## src/rtl/barrel_frame_sequencer_if.sv

```systemverilog
// Request channel between barrel_frame_sequencer (master) and the memory interface request port (slave).
interface barrel_frame_sequencer_if #(
   parameter int COORD_W = 12
);
   logic [COORD_W-1:0] req_x;
   logic [COORD_W-1:0] req_y;
   logic               req_valid;
   logic               req_ready;
   logic               req_sof;
   logic               req_eol;

   modport master (output req_x, req_y, req_valid, req_sof, req_eol, input req_ready);
   modport slave  (input req_x, req_y, req_valid, req_sof, req_eol, output req_ready);
endinterface

```

## src/rtl/barrel_frame_sequencer.sv

```systemverilog
// Walks the output raster issuing one (x, y) request per pixel, gated on buffer fill and downstream ready.
// Optional stall counter output enabled by defining BARREL_SEQ_STALL_CNT_EN.
module barrel_frame_sequencer #(
   parameter int WIDTH   = 1080,
   parameter int HEIGHT  = 960,
   parameter int COORD_W = 12
) (
   input  logic                      clk,
   input  logic                      reset,
   input  logic                      enable,
   input  logic                      buf_ready,
   barrel_frame_sequencer_if.master  req,
   output logic                      frame_done,
   output logic [15:0]               frame_count,
   output logic                      busy
`ifdef BARREL_SEQ_STALL_CNT_EN
   ,
   output logic [31:0]               stall_count
`endif
);

   typedef enum logic [1:0] {
      IDLE,
      WAIT_FILL,
      RUN,
      FRAME_END
   } state_t;

   localparam logic [COORD_W-1:0] X_LAST = COORD_W'(WIDTH - 1);
   localparam logic [COORD_W-1:0] Y_LAST = COORD_W'(HEIGHT - 1);

   state_t             state;
   state_t             state_next;
   logic [COORD_W-1:0] x;
   logic [COORD_W-1:0] y;
   logic [COORD_W-1:0] x_next;
   logic [COORD_W-1:0] y_next;
   logic               held;
   logic               held_next;
   logic               valid;
   logic               xfer;

   // A raised request stays up (held) until it transfers, regardless of buf_ready
   assign valid = (state == RUN) && (held || buf_ready);
   assign xfer  = valid && req.req_ready;

   always_comb begin
      state_next = state;
      x_next     = x;
      y_next     = y;
      held_next  = held;
      case (state)
         IDLE: begin
            held_next = 1'b0;
            if (enable) state_next = WAIT_FILL;
         end
         WAIT_FILL: begin
            x_next    = '0;
            y_next    = '0;
            held_next = 1'b0;
            if (buf_ready) state_next = RUN;
         end
         RUN: begin
            if (xfer) begin
               held_next = 1'b0;
               if (x != X_LAST) begin
                  x_next = x + 1'b1;
               end else if (y != Y_LAST) begin
                  x_next = '0;
                  y_next = y + 1'b1;
               end else begin
                  state_next = FRAME_END;
               end
            end else begin
               held_next = valid;
            end
         end
         FRAME_END: begin
            x_next     = '0;
            y_next     = '0;
            held_next  = 1'b0;
            state_next = enable ? WAIT_FILL : IDLE;
         end
         default: state_next = IDLE;
      endcase
   end

   always_ff @(posedge clk) begin
      if (reset) begin
         state       <= IDLE;
         x           <= '0;
         y           <= '0;
         held        <= 1'b0;
         frame_count <= '0;
      end else begin
         state <= state_next;
         x     <= x_next;
         y     <= y_next;
         held  <= held_next;
         if (state == FRAME_END) frame_count <= frame_count + 16'd1;
      end
   end

`ifdef BARREL_SEQ_STALL_CNT_EN
   // Counts RUN cycles starved by the buffer; a held request never counts since valid stays high
   always_ff @(posedge clk) begin
      if (reset) begin
         stall_count <= '0;
      end else if (state == IDLE && state_next == WAIT_FILL) begin
         stall_count <= '0;
      end else if (state == RUN && !valid && stall_count != '1) begin
         stall_count <= stall_count + 32'd1;
      end
   end
`endif

   assign req.req_valid = valid;
   assign req.req_x     = x;
   assign req.req_y     = y;
   assign req.req_sof   = valid && (x == '0) && (y == '0);
   assign req.req_eol   = valid && (x == X_LAST);
   assign frame_done    = (state == FRAME_END);
   assign busy          = (state != IDLE);

endmodule

```

## src/flat_wrapper.sv

```systemverilog
// flat-port wrapper written by rule: the top's interface ports become plain ports
module barrel_frame_sequencer_flat 
#(
   parameter int WIDTH   = 1080,
   parameter int HEIGHT  = 960,
   parameter int COORD_W = 12
)
  (clk, reset, enable, buf_ready, frame_done, frame_count, busy, req_req_x, req_req_y, req_req_valid, req_req_sof, req_req_eol, req_req_ready);
  barrel_frame_sequencer_if #(.COORD_W(COORD_W)) req_i ();
  input  logic clk;
  input  logic reset;
  input  logic enable;
  input  logic buf_ready;
  output logic frame_done;
  output logic [15:0] frame_count;
  output logic busy;
  output wire logic [$bits(req_i.req_x)-1:0] req_req_x;
  output wire logic [$bits(req_i.req_y)-1:0] req_req_y;
  output wire logic [$bits(req_i.req_valid)-1:0] req_req_valid;
  output wire logic [$bits(req_i.req_sof)-1:0] req_req_sof;
  output wire logic [$bits(req_i.req_eol)-1:0] req_req_eol;
  input wire logic [$bits(req_i.req_ready)-1:0] req_req_ready;
  assign req_req_x = req_i.req_x;
  assign req_req_y = req_i.req_y;
  assign req_req_valid = req_i.req_valid;
  assign req_req_sof = req_i.req_sof;
  assign req_req_eol = req_i.req_eol;
  assign req_i.req_ready = req_req_ready;
  barrel_frame_sequencer #(.WIDTH(WIDTH), .HEIGHT(HEIGHT), .COORD_W(COORD_W)) u_core (.clk(clk), .reset(reset), .enable(enable), .buf_ready(buf_ready), .req(req_i), .frame_done(frame_done), .frame_count(frame_count), .busy(busy));
endmodule
```

## config.mk

```make
export PLATFORM = asap7
export DESIGN_NAME = barrel_frame_sequencer_flat
export DESIGN_NICKNAME = d
export VERILOG_FILES = /design/src/rtl/barrel_frame_sequencer_if.sv /design/src/rtl/barrel_frame_sequencer.sv /design/src/flat_wrapper.sv
export SDC_FILE = /design/constraint.sdc
export NUM_CORES = 1
export LEC_CHECK = 0
export ABC_AREA = 1
export BUFFER_PORTS_ARGS = -buffer_cell BUFx4_ASAP7_75t_R
export CORE_ASPECT_RATIO = 0.9
export CORE_MARGIN = 1.5
export CORE_UTILIZATION = 62
export CORNER = BC
export DETAILED_ROUTE_END_ITERATION = 16
export GPL_TIMING_DRIVEN = 0
export PLACE_DENSITY_LB_ADDON = 0.2
export SLEW_MARGIN = 10
export SYNTH_ARGS = -nofsm -noshare
export SYNTH_HDL_FRONTEND = slang
export SYNTH_SLANG_ARGS = --single-unit
```

## constraint.sdc

```tcl
# times in ps, capacitances in fF
create_clock -name clk -period 380 [get_ports clk]
set_input_delay 38 -clock clk [delete_from_list [all_inputs] [get_ports clk]]
set_output_delay 38 -clock clk [all_outputs]
set_load 5 [all_outputs]
```

==> impl_results.md, run 1 <==
* Worst-path cell chain: INVx1, NOR2x1, OA21x2, BUFx2, AND3x1, AND4x1, BUFx4
* Max Clk Rate at 3515 MHz
* Worst Path Arrival at about 250 ps
* M2 wire length at 329 um
* Row Count at 28
* # diodes at 0
* Clock tree buffer depth at 2
* Final setup violation count at 0
* Global routing usage on M4 at roughly 2.4%
* GPL Wtd Cong at 0.5360
* Max-cap viol count at 0
* GR peak layer: M2
* Final Hold Fails at 0
* Synth top area share at 28.88%
* Resized cells post-CTS at 0
* Cells after DPL at ~480
* Via count at 3171
* Slew HR at 79.93%
* Most frequent cells in the layout: 58 x INVx1, 48 x NAND2x1, 48 x BUFx4, 45 x NOR2x1, 43 x DFFHQNx1
* Share of the core filled with cells at 76.07%
* Max stage delay on crit path at 58 ps
* Cell area power density at 12100 nW/um^2
* Clock slew at reported path FFs at 31 ps
* Cell taking the most area after synthesis: DFFHQNx1
* Placed cell areas at 49.95 sq um
* Cell Area, Synth at 43.42 sq um
* Critical path's top delay family: simple AND/OR/NAND/NOR gates
* WL final at 839 um
* P&R area growth vs syn at 16.59%
* Routed M4 length at 66 um
* Mapped Cells at 372
* CP required at approximately 340 ps
* Worst skew pair latency at 41 ps
* Final ANT Viol Nets at 0
* Io pins at 50
* Tightest Hold Check Type: in -> reg
* Total grt overflow at 0
* Die X at 11.82 um
* H-tree depth at 2
* Worst-path fanout max at 6
* Num CTS Buffers at 5
* RSZ-0062 raised after global routing: false
* Initial core utilization at 65.25%
* # fillers at approximately 360
* Die Y at 10.94 um
* Post-Layout Cell Count at between 400 and 500
* Initial DRC count at 33
* CP Buf/Inv Count at 3
* Syn_nets at 377
* Largest net degree at the start of global routing at 13
* Final slew viol count at 0
* Clk root buf: BUFx2
* Clock net sink count at 43
* Yosys reg bits at 43
* Setup_tns at 0 ps
* Mean Syn Cell Area at 0.1167 sq um
* Clock period minus worst slack at 284.5 ps
* IO buf count at 48
* Dpl hpwl at 671.1 um
* Synth cell types at 30
* Critical path class: reg -> out
* Tcrit/Tclk final at between 70% and 80%
* Status: finished, final reports clean
* VDD IR max at 3755 uV
* Hold_buf cts at 0
* Placeable Area at around 67 sq um
* Ratio of cells with drive above 1 in the final layout at 30.61%
* Startpoint types: flip-flop
* GRT Util Overall at 8.142%
* WL M3 at 423 um
* First-pass detailed-route iteration total at 2
* M2 Use GR at 18.76%
* Design Area, Final at 50.62 sq um
* Crit-path slowest cell: DFFHQNx1
* M3 usage at 16.47%
* Setup Buffers After CTS at 0
* Synth warn at 1
* Register area share after synthesis at 28.88%
* Die footprint at approximately 130 sq um
* Vias in the first global route at roughly 3000
* Vias per inst at around 6.6
* Synth area leaders: DFFHQNx1 29%, NAND2x1 9.7%, NOR2x1 9.1%
* Nets at 432
* Wirelength per Cell at about 1.7 um
* CTS tree: done
* Critical Path Sink Type: primary output
* Fin Clk Skew at 4.351 ps
* Slew at the pin closest to its max-slew limit at 64.24 ps
* DRC violations left at 0
* Commonest non-fill, non-tap cell in the layout: INVx1
* Global-route wire length before repair at roughly 1400 um
* P_leak at 32.75 nW
==> state kept, by name, summed over array words and instances, names as in the netlist <==
| signal | flops |
|---|---|
| u_core.frame_count | 16 |
| u_core.req.req_x | 12 |
| u_core.state | 2 |
| u_core.held | 1 |
| u_core.req.req_y | 12 |
==> per-stage QoR <==
| step | hold WS (ps) | power, mW | setup WS, ps |
|---|---|---|---|
| 3_5_place_dp | 40.56 | 0.5283 | 144.1 |
| 2_1_floorplan | 39.12 | 0.4756 | 156.0 |
| 4_1_cts | 12.56 | 0.6119 | 95.15 |
| 6_report | 12.27 | 0.6123 | 95.49 |
| 5_1_grt | 11.52 | 0.6285 | 85.61 |
| 3_3_place_gp | 40.32 | 0.5249 | 143.8 |
==> worst paths after layout <==
kind	from	endpoint	slack, ps	cells past startpoint
worst max register to register	u_core.state[0]$_SDFFE_PP0P_	u_core.req.req_x[4]$_SDFFE_PP0P_	158	8
worst min-delay path	reset	u_core.frame_count[5]$_SDFFE_PP0P_	12	2
worst max-delay path	u_core.state[0]$_SDFFE_PP0P_	req_req_sof	95	7
worst min register to register	u_core.frame_count[5]$_SDFFE_PP0P_	u_core.frame_count[5]$_SDFFE_PP0P_	42	1
==> metal layers <==
metal,share of wire [%],vias up
M7,0,-
M6,0,0
M5,2.4,0
M4,7.9,32
M3,50,162
M2,39,1693
M1,-,1284
==> report_power, final <==
group	internal [mW]	switching, mW
Clock	0.0339	0.0576
Combinational	0.107	0.198
Sequential	0.196	0.0187
Total	0.338	0.275
==> kinds of logic (layout without fill, tap and decap cells) <==
| group | after synthesis | in the layout | share of synthesized area (%) |
|---|---|---|---|
| AND/OR/NAND/NOR | 173 | 173 | 40.26 |
| AO/OA/AOI/OAI | 77 | 77 | 20.15 |
| buffers and inverters | 76 | 132 | 9.604 |
| flip-flops | 43 | 43 | 28.88 |
| XOR/XNOR | 3 | 3 | 1.108 |
==> cell type report <==
| type | count | area, sq um | share of cell area (%) |
|---|---|---|---|
| inverter | 63 | 2.872 | 5.674 |
| tap | 56 | 1.633 | 3.226 |
| sequential | 43 | 12.54 | 24.77 |
| timing repair buffer | 48 | 4.899 | 9.677 |
| clock buffer | 8 | 0.6707 | 1.325 |
| buffer | 13 | 1.298 | 2.563 |
| multi-input combinational | 253 | 26.71 | 52.77 |
==> synth_stat cells <==
master    number
AND2x2        15
AND2x4         1
AND3x1        20
AND3x4         1
AND4x1         7
AND5x1         1
AO21x1         8
AOI211x1       1
AOI21x1       29
AOI221x1       1
BUFx12f        1
BUFx2          5
BUFx3          6
BUFx6f         1
DFFHQNx1      43
INVx1         58
INVx2          2
INVx3          3
NAND2x1       48
NAND2x2       14
NAND3x1        6
NOR2x1        45
NOR2x2         7
NOR3x1         5
OA211x2        4
OA21x2        10
OAI21x1       24
OR2x2          2
OR4x1          1
XOR2x2         3
Power figures use the tool's default switching activity.
==> run 2, diff against run 1 <==
--- a/config.mk
+++ b/config.mk
@@ -9,7 +9,7 @@
 export BUFFER_PORTS_ARGS = -buffer_cell BUFx4_ASAP7_75t_R
 export CORE_ASPECT_RATIO = 0.9
 export CORE_MARGIN = 1.5
-export CORE_UTILIZATION = 62
+export CORE_UTILIZATION = 52
 export CORNER = BC
 export DETAILED_ROUTE_END_ITERATION = 16
 export GPL_TIMING_DRIVEN = 0
==> constraint.sdc (replaced) <==
# times in ps, capacitances in fF
create_clock -name clk -period 260 [get_ports clk]
set_input_delay 26 -clock clk [delete_from_list [all_inputs] [get_ports clk]]
set_output_delay 26 -clock clk [all_outputs]
set_load 5 [all_outputs]
==> run 2 against run 1 <==
  * Global-route usage is 1.1 points lower
  * Sequential power is 45% higher
  * Final cell count is 1.9% higher
  * Sequential share of layout area is 0.32 points lower
  * Register-to-register slack worse by 120 ps
  * Count of clock-buffer cells in the layout is 2 lower
  * Combinational power is 50% higher
  * Utilization is 12 points lower
  * Die area is 14% higher
  * Largest cell class unchanged
==> impl_results.md, run 2 (synthesized netlist as in run 1, its figures left out) <==
* Status: finished, final reports clean
* Worst-path cell chain: INVx1, NOR2x1, OA21x2, BUFx2, AND3x1, AND4x1, BUFx4
* Share of the core filled with cells at 63.81% (-12 points)
* Sw frac at 43.48% (-1.4 points)
* Worst Path Arrival at 224 ps (-22 ps)
* Clock tree buffer depth at 2 (unchanged)
* Clock slew at reported path FFs at 32 ps (about the same)
* Final WS setup at 9.649 ps (-85.84 ps)
* M3 usage at 14.82% (-1.6 points)
* Setup_tns at 0 ps (unchanged)
* Die footprint at 147.4 sq um (+14%)
* Clk root buf: BUFx2
* Commonest non-fill, non-tap cell in the layout: INVx1
* Clock power frac at 18.2% (+3.3 points)
* Crit-path slowest cell: DFFHQNx2
* R2r startpoint: u_core.req.req_y[0]$_SDFFE_PP0P_
* WL final at 847 um (+0.95%)
* Ratio of cells with drive above 1 in the final layout at 31.32% (+0.72 points)
* Global routing usage on M4 at 2.762% (+0.32 points)
* Max stage delay on crit path at 46 ps (-12 ps)
* Final slew viol count at 0 (unchanged)
* CP Buf/Inv Count at 3 (unchanged)
* Fin Clk Skew at 3.714 ps (-0.6369 ps)
* Dpl hpwl at 669.9 um (-0.18%)
* H-tree depth at 2 (unchanged)
* Tightest Hold Check Type: in -> reg
* Final setup violation count at 0 (unchanged)
* Internal Power at 532.9 uW (+58%)
* Critical path class: reg -> out
* Place WS at 35.97 ps (-108.2 ps)
* Final ANT Viol Nets at 0 (unchanged)
* Die Y at 11.67 um (+6.7%)
* Slew HR at 79.67% (-0.26 points)
* GR peak layer: M2
* CP required at 234 ps (-108 ps)
* Final Hold Fails at 0 (unchanged)
* Nets at 435 (+0.69%)
* Hold Path Stages at 3 (+1)
* Seq pwr share at 33.0% (-2.1 points)
* Slew at the pin closest to its max-slew limit at 65.06 ps (+0.8244 ps)
* P&R area growth vs syn at 18.23%
* Initial DRC count at 74 (+120%)
* M2 Use GR at 15.04% (-3.7 points)
* Top reg by flops: u_core.frame_count
* Total grt overflow at 0 (unchanged)
* Critical Path Sink Type: primary output
* Clock net sink count at 43 (unchanged)
* Terminus of the critical flop-to-flop path: u_core.req.req_y[3]$_SDFFE_PP0P_
* Via count at 3151 (-0.63%)
* Max FFs per register at 16 (unchanged)
* # diodes at 0 (unchanged)
* VDD IR max at 7585 uV (+100%)
* HP Start: req_req_ready
* Clock period minus worst slack at between 200 and 300 ps
* Vias per inst at 6.391 (-2.4%)
* Cell area power density at 18370 nW/um^2 (+52%)
* P_leak at 33.36 nW (+1.9%)
* P_sw at 410.0 uW (+49%)
* Num CTS Buffers at 5 (unchanged)
* Wirelength per Cell at 1.718 um (-0.89%)
* Max-cap viol count at 0 (unchanged)
* CTS tree: done
* Worst skew pair latency at 42 ps (about the same)
* Largest net degree at the start of global routing at 15 (+2)
* Worst-path fanout max at 5 (-1)
* Placeable Area at 80.45 sq um (+21%)
* Max Clk Rate at 3994 MHz
* Row Count at 31 (+11%)
* Initial core utilization at 53.97% (-11 points)
* RSZ-0062 raised after global routing: false
* R2r setup slk at 35 ps (-123 ps)
* Die X at 12.63 um (+6.9%)
* Vias in the first global route at 3091 (+2.1%)
* Startpoint types: flip-flop
* R2R depth at 9 (+1)
* Io pins at 50 (unchanged)
* GRT Util Overall at 7.083% (-1.1 points)
* First-pass detailed-route iteration total at 4 (+2)
* Hold Crit Endpoint: u_core.held$_SDFF_PP0_
* GPL Wtd Cong at 0.5326 (-0.63%)
* Most frequent cells in the layout: 58 x INVx1, 48 x NAND2x1, 48 x BUFx4, 45 x NOR2x1, 42 x DFFHQNx1
* Global-route wire length before repair at 1378 um (-1.6%)
* Comb pwr share at 48.7% (-1.2 points)
* DRC violations left at 0 (unchanged)
* Tcrit/Tclk final at 96.29%
* IO buf count at 48 (unchanged)
* Critical path's top delay family: simple AND/OR/NAND/NOR gates
## run 2: changes by cell type in the layout (fill, tap and decap cells not counted)
cell / previous run / this run
BUFx24: 0 / 1
BUFx3: 6 / 8
BUFx4f: 2 / 0
DFFHQNx2: 0 / 1
INVx3: 3 / 5
DFFHQNx1: 43 / 42
## run 2: metal layers
layer,wire (um),part of all wire (%),vias up
M6,0,0,0
M2,340,40,1698
M1,-,-,1290
M3,423,50,130
M7,0,0,-
M4,62,7.3,33
M5,20,2.4,0
## run 2: metrics by stage
step | power (mW) | std cells | hold slack (ps) | cell area, sq um
2_1_floorplan | 0.6951 | 372 | 29.96 | 43.42
3_5_place_dp | 0.7744 | 482 | 40.13 | 50.13
5_1_grt | 0.9721 | 493 | 0.6263 | 51.34
4_1_cts | 0.9461 | 492 | 0.4598 | 51.25
6_report | 0.9430 | 493 | 1.368 | 51.34
3_3_place_gp | 0.7713 | 482 | 40.59 | 50.13
## run 2: worst max path at each step
stage / cells past startpoint / end / slack (ps) / start
CTS: 7 / req_req_sof / 6 / u_core.state[0]$_SDFFE_PP0P_
finish: 7 / req_req_sof / 10 / u_core.state[0]$_SDFFE_PP0P_
global route: 7 / req_req_sof / 2 / u_core.state[0]$_SDFFE_PP0P_
floorplan: 6 / req_req_sof / 48 / u_core.state[0]$_SDFFE_PP0P_
detailed placement: 7 / req_req_sof / 36 / u_core.state[0]$_SDFFE_PP0P_
global placement: 7 / req_req_sof / 34 / u_core.state[0]$_SDFFE_PP0P_
## run 2: final cells by class
class                           instances  area, sq um
Clock buffer                            6       0.8019
Multi-Input combinational cell        253        26.71
Tap cell                               62        1.808
Buffer                                 13        1.298
Inverter                               63        2.872
Clock inverter                          2       0.1458
Timing Repair Buffer                   51        5.147
Fill cell                             474        29.12
Sequential cell                        43        12.55
## run 2: timing repair
item                                    4_1_cts  5_1_grt
setup buffers                                 1        1
cloned                                        0        0
hold buffers                                  1        0
endpoints found under the setup margin        1        1
hold endpoints to repair                      1        0
resized for setup                             1        0
## run 2: worst register-to-register path, delay by kind of cell, from the launching register on
| kind | cells | stage delay (ps) |
|---|---|---|
| buffers and inverters | 1 | 22 |
| flip-flops | 1 | 55 |
| AND/OR/NAND/NOR | 6 | 106 |
| AO/OA/AOI/OAI | 2 | 31 |
## run 2: power by group through the flow
stage,registers (mW),clock network (mW),logic [mW]
after floorplan,0.322,0,0.374
after global placement,0.325,0,0.446
after detailed placement,0.325,0,0.449
after CTS,0.311,0.175,0.460
after global routing,0.313,0.182,0.478
final,0.311,0.172,0.460
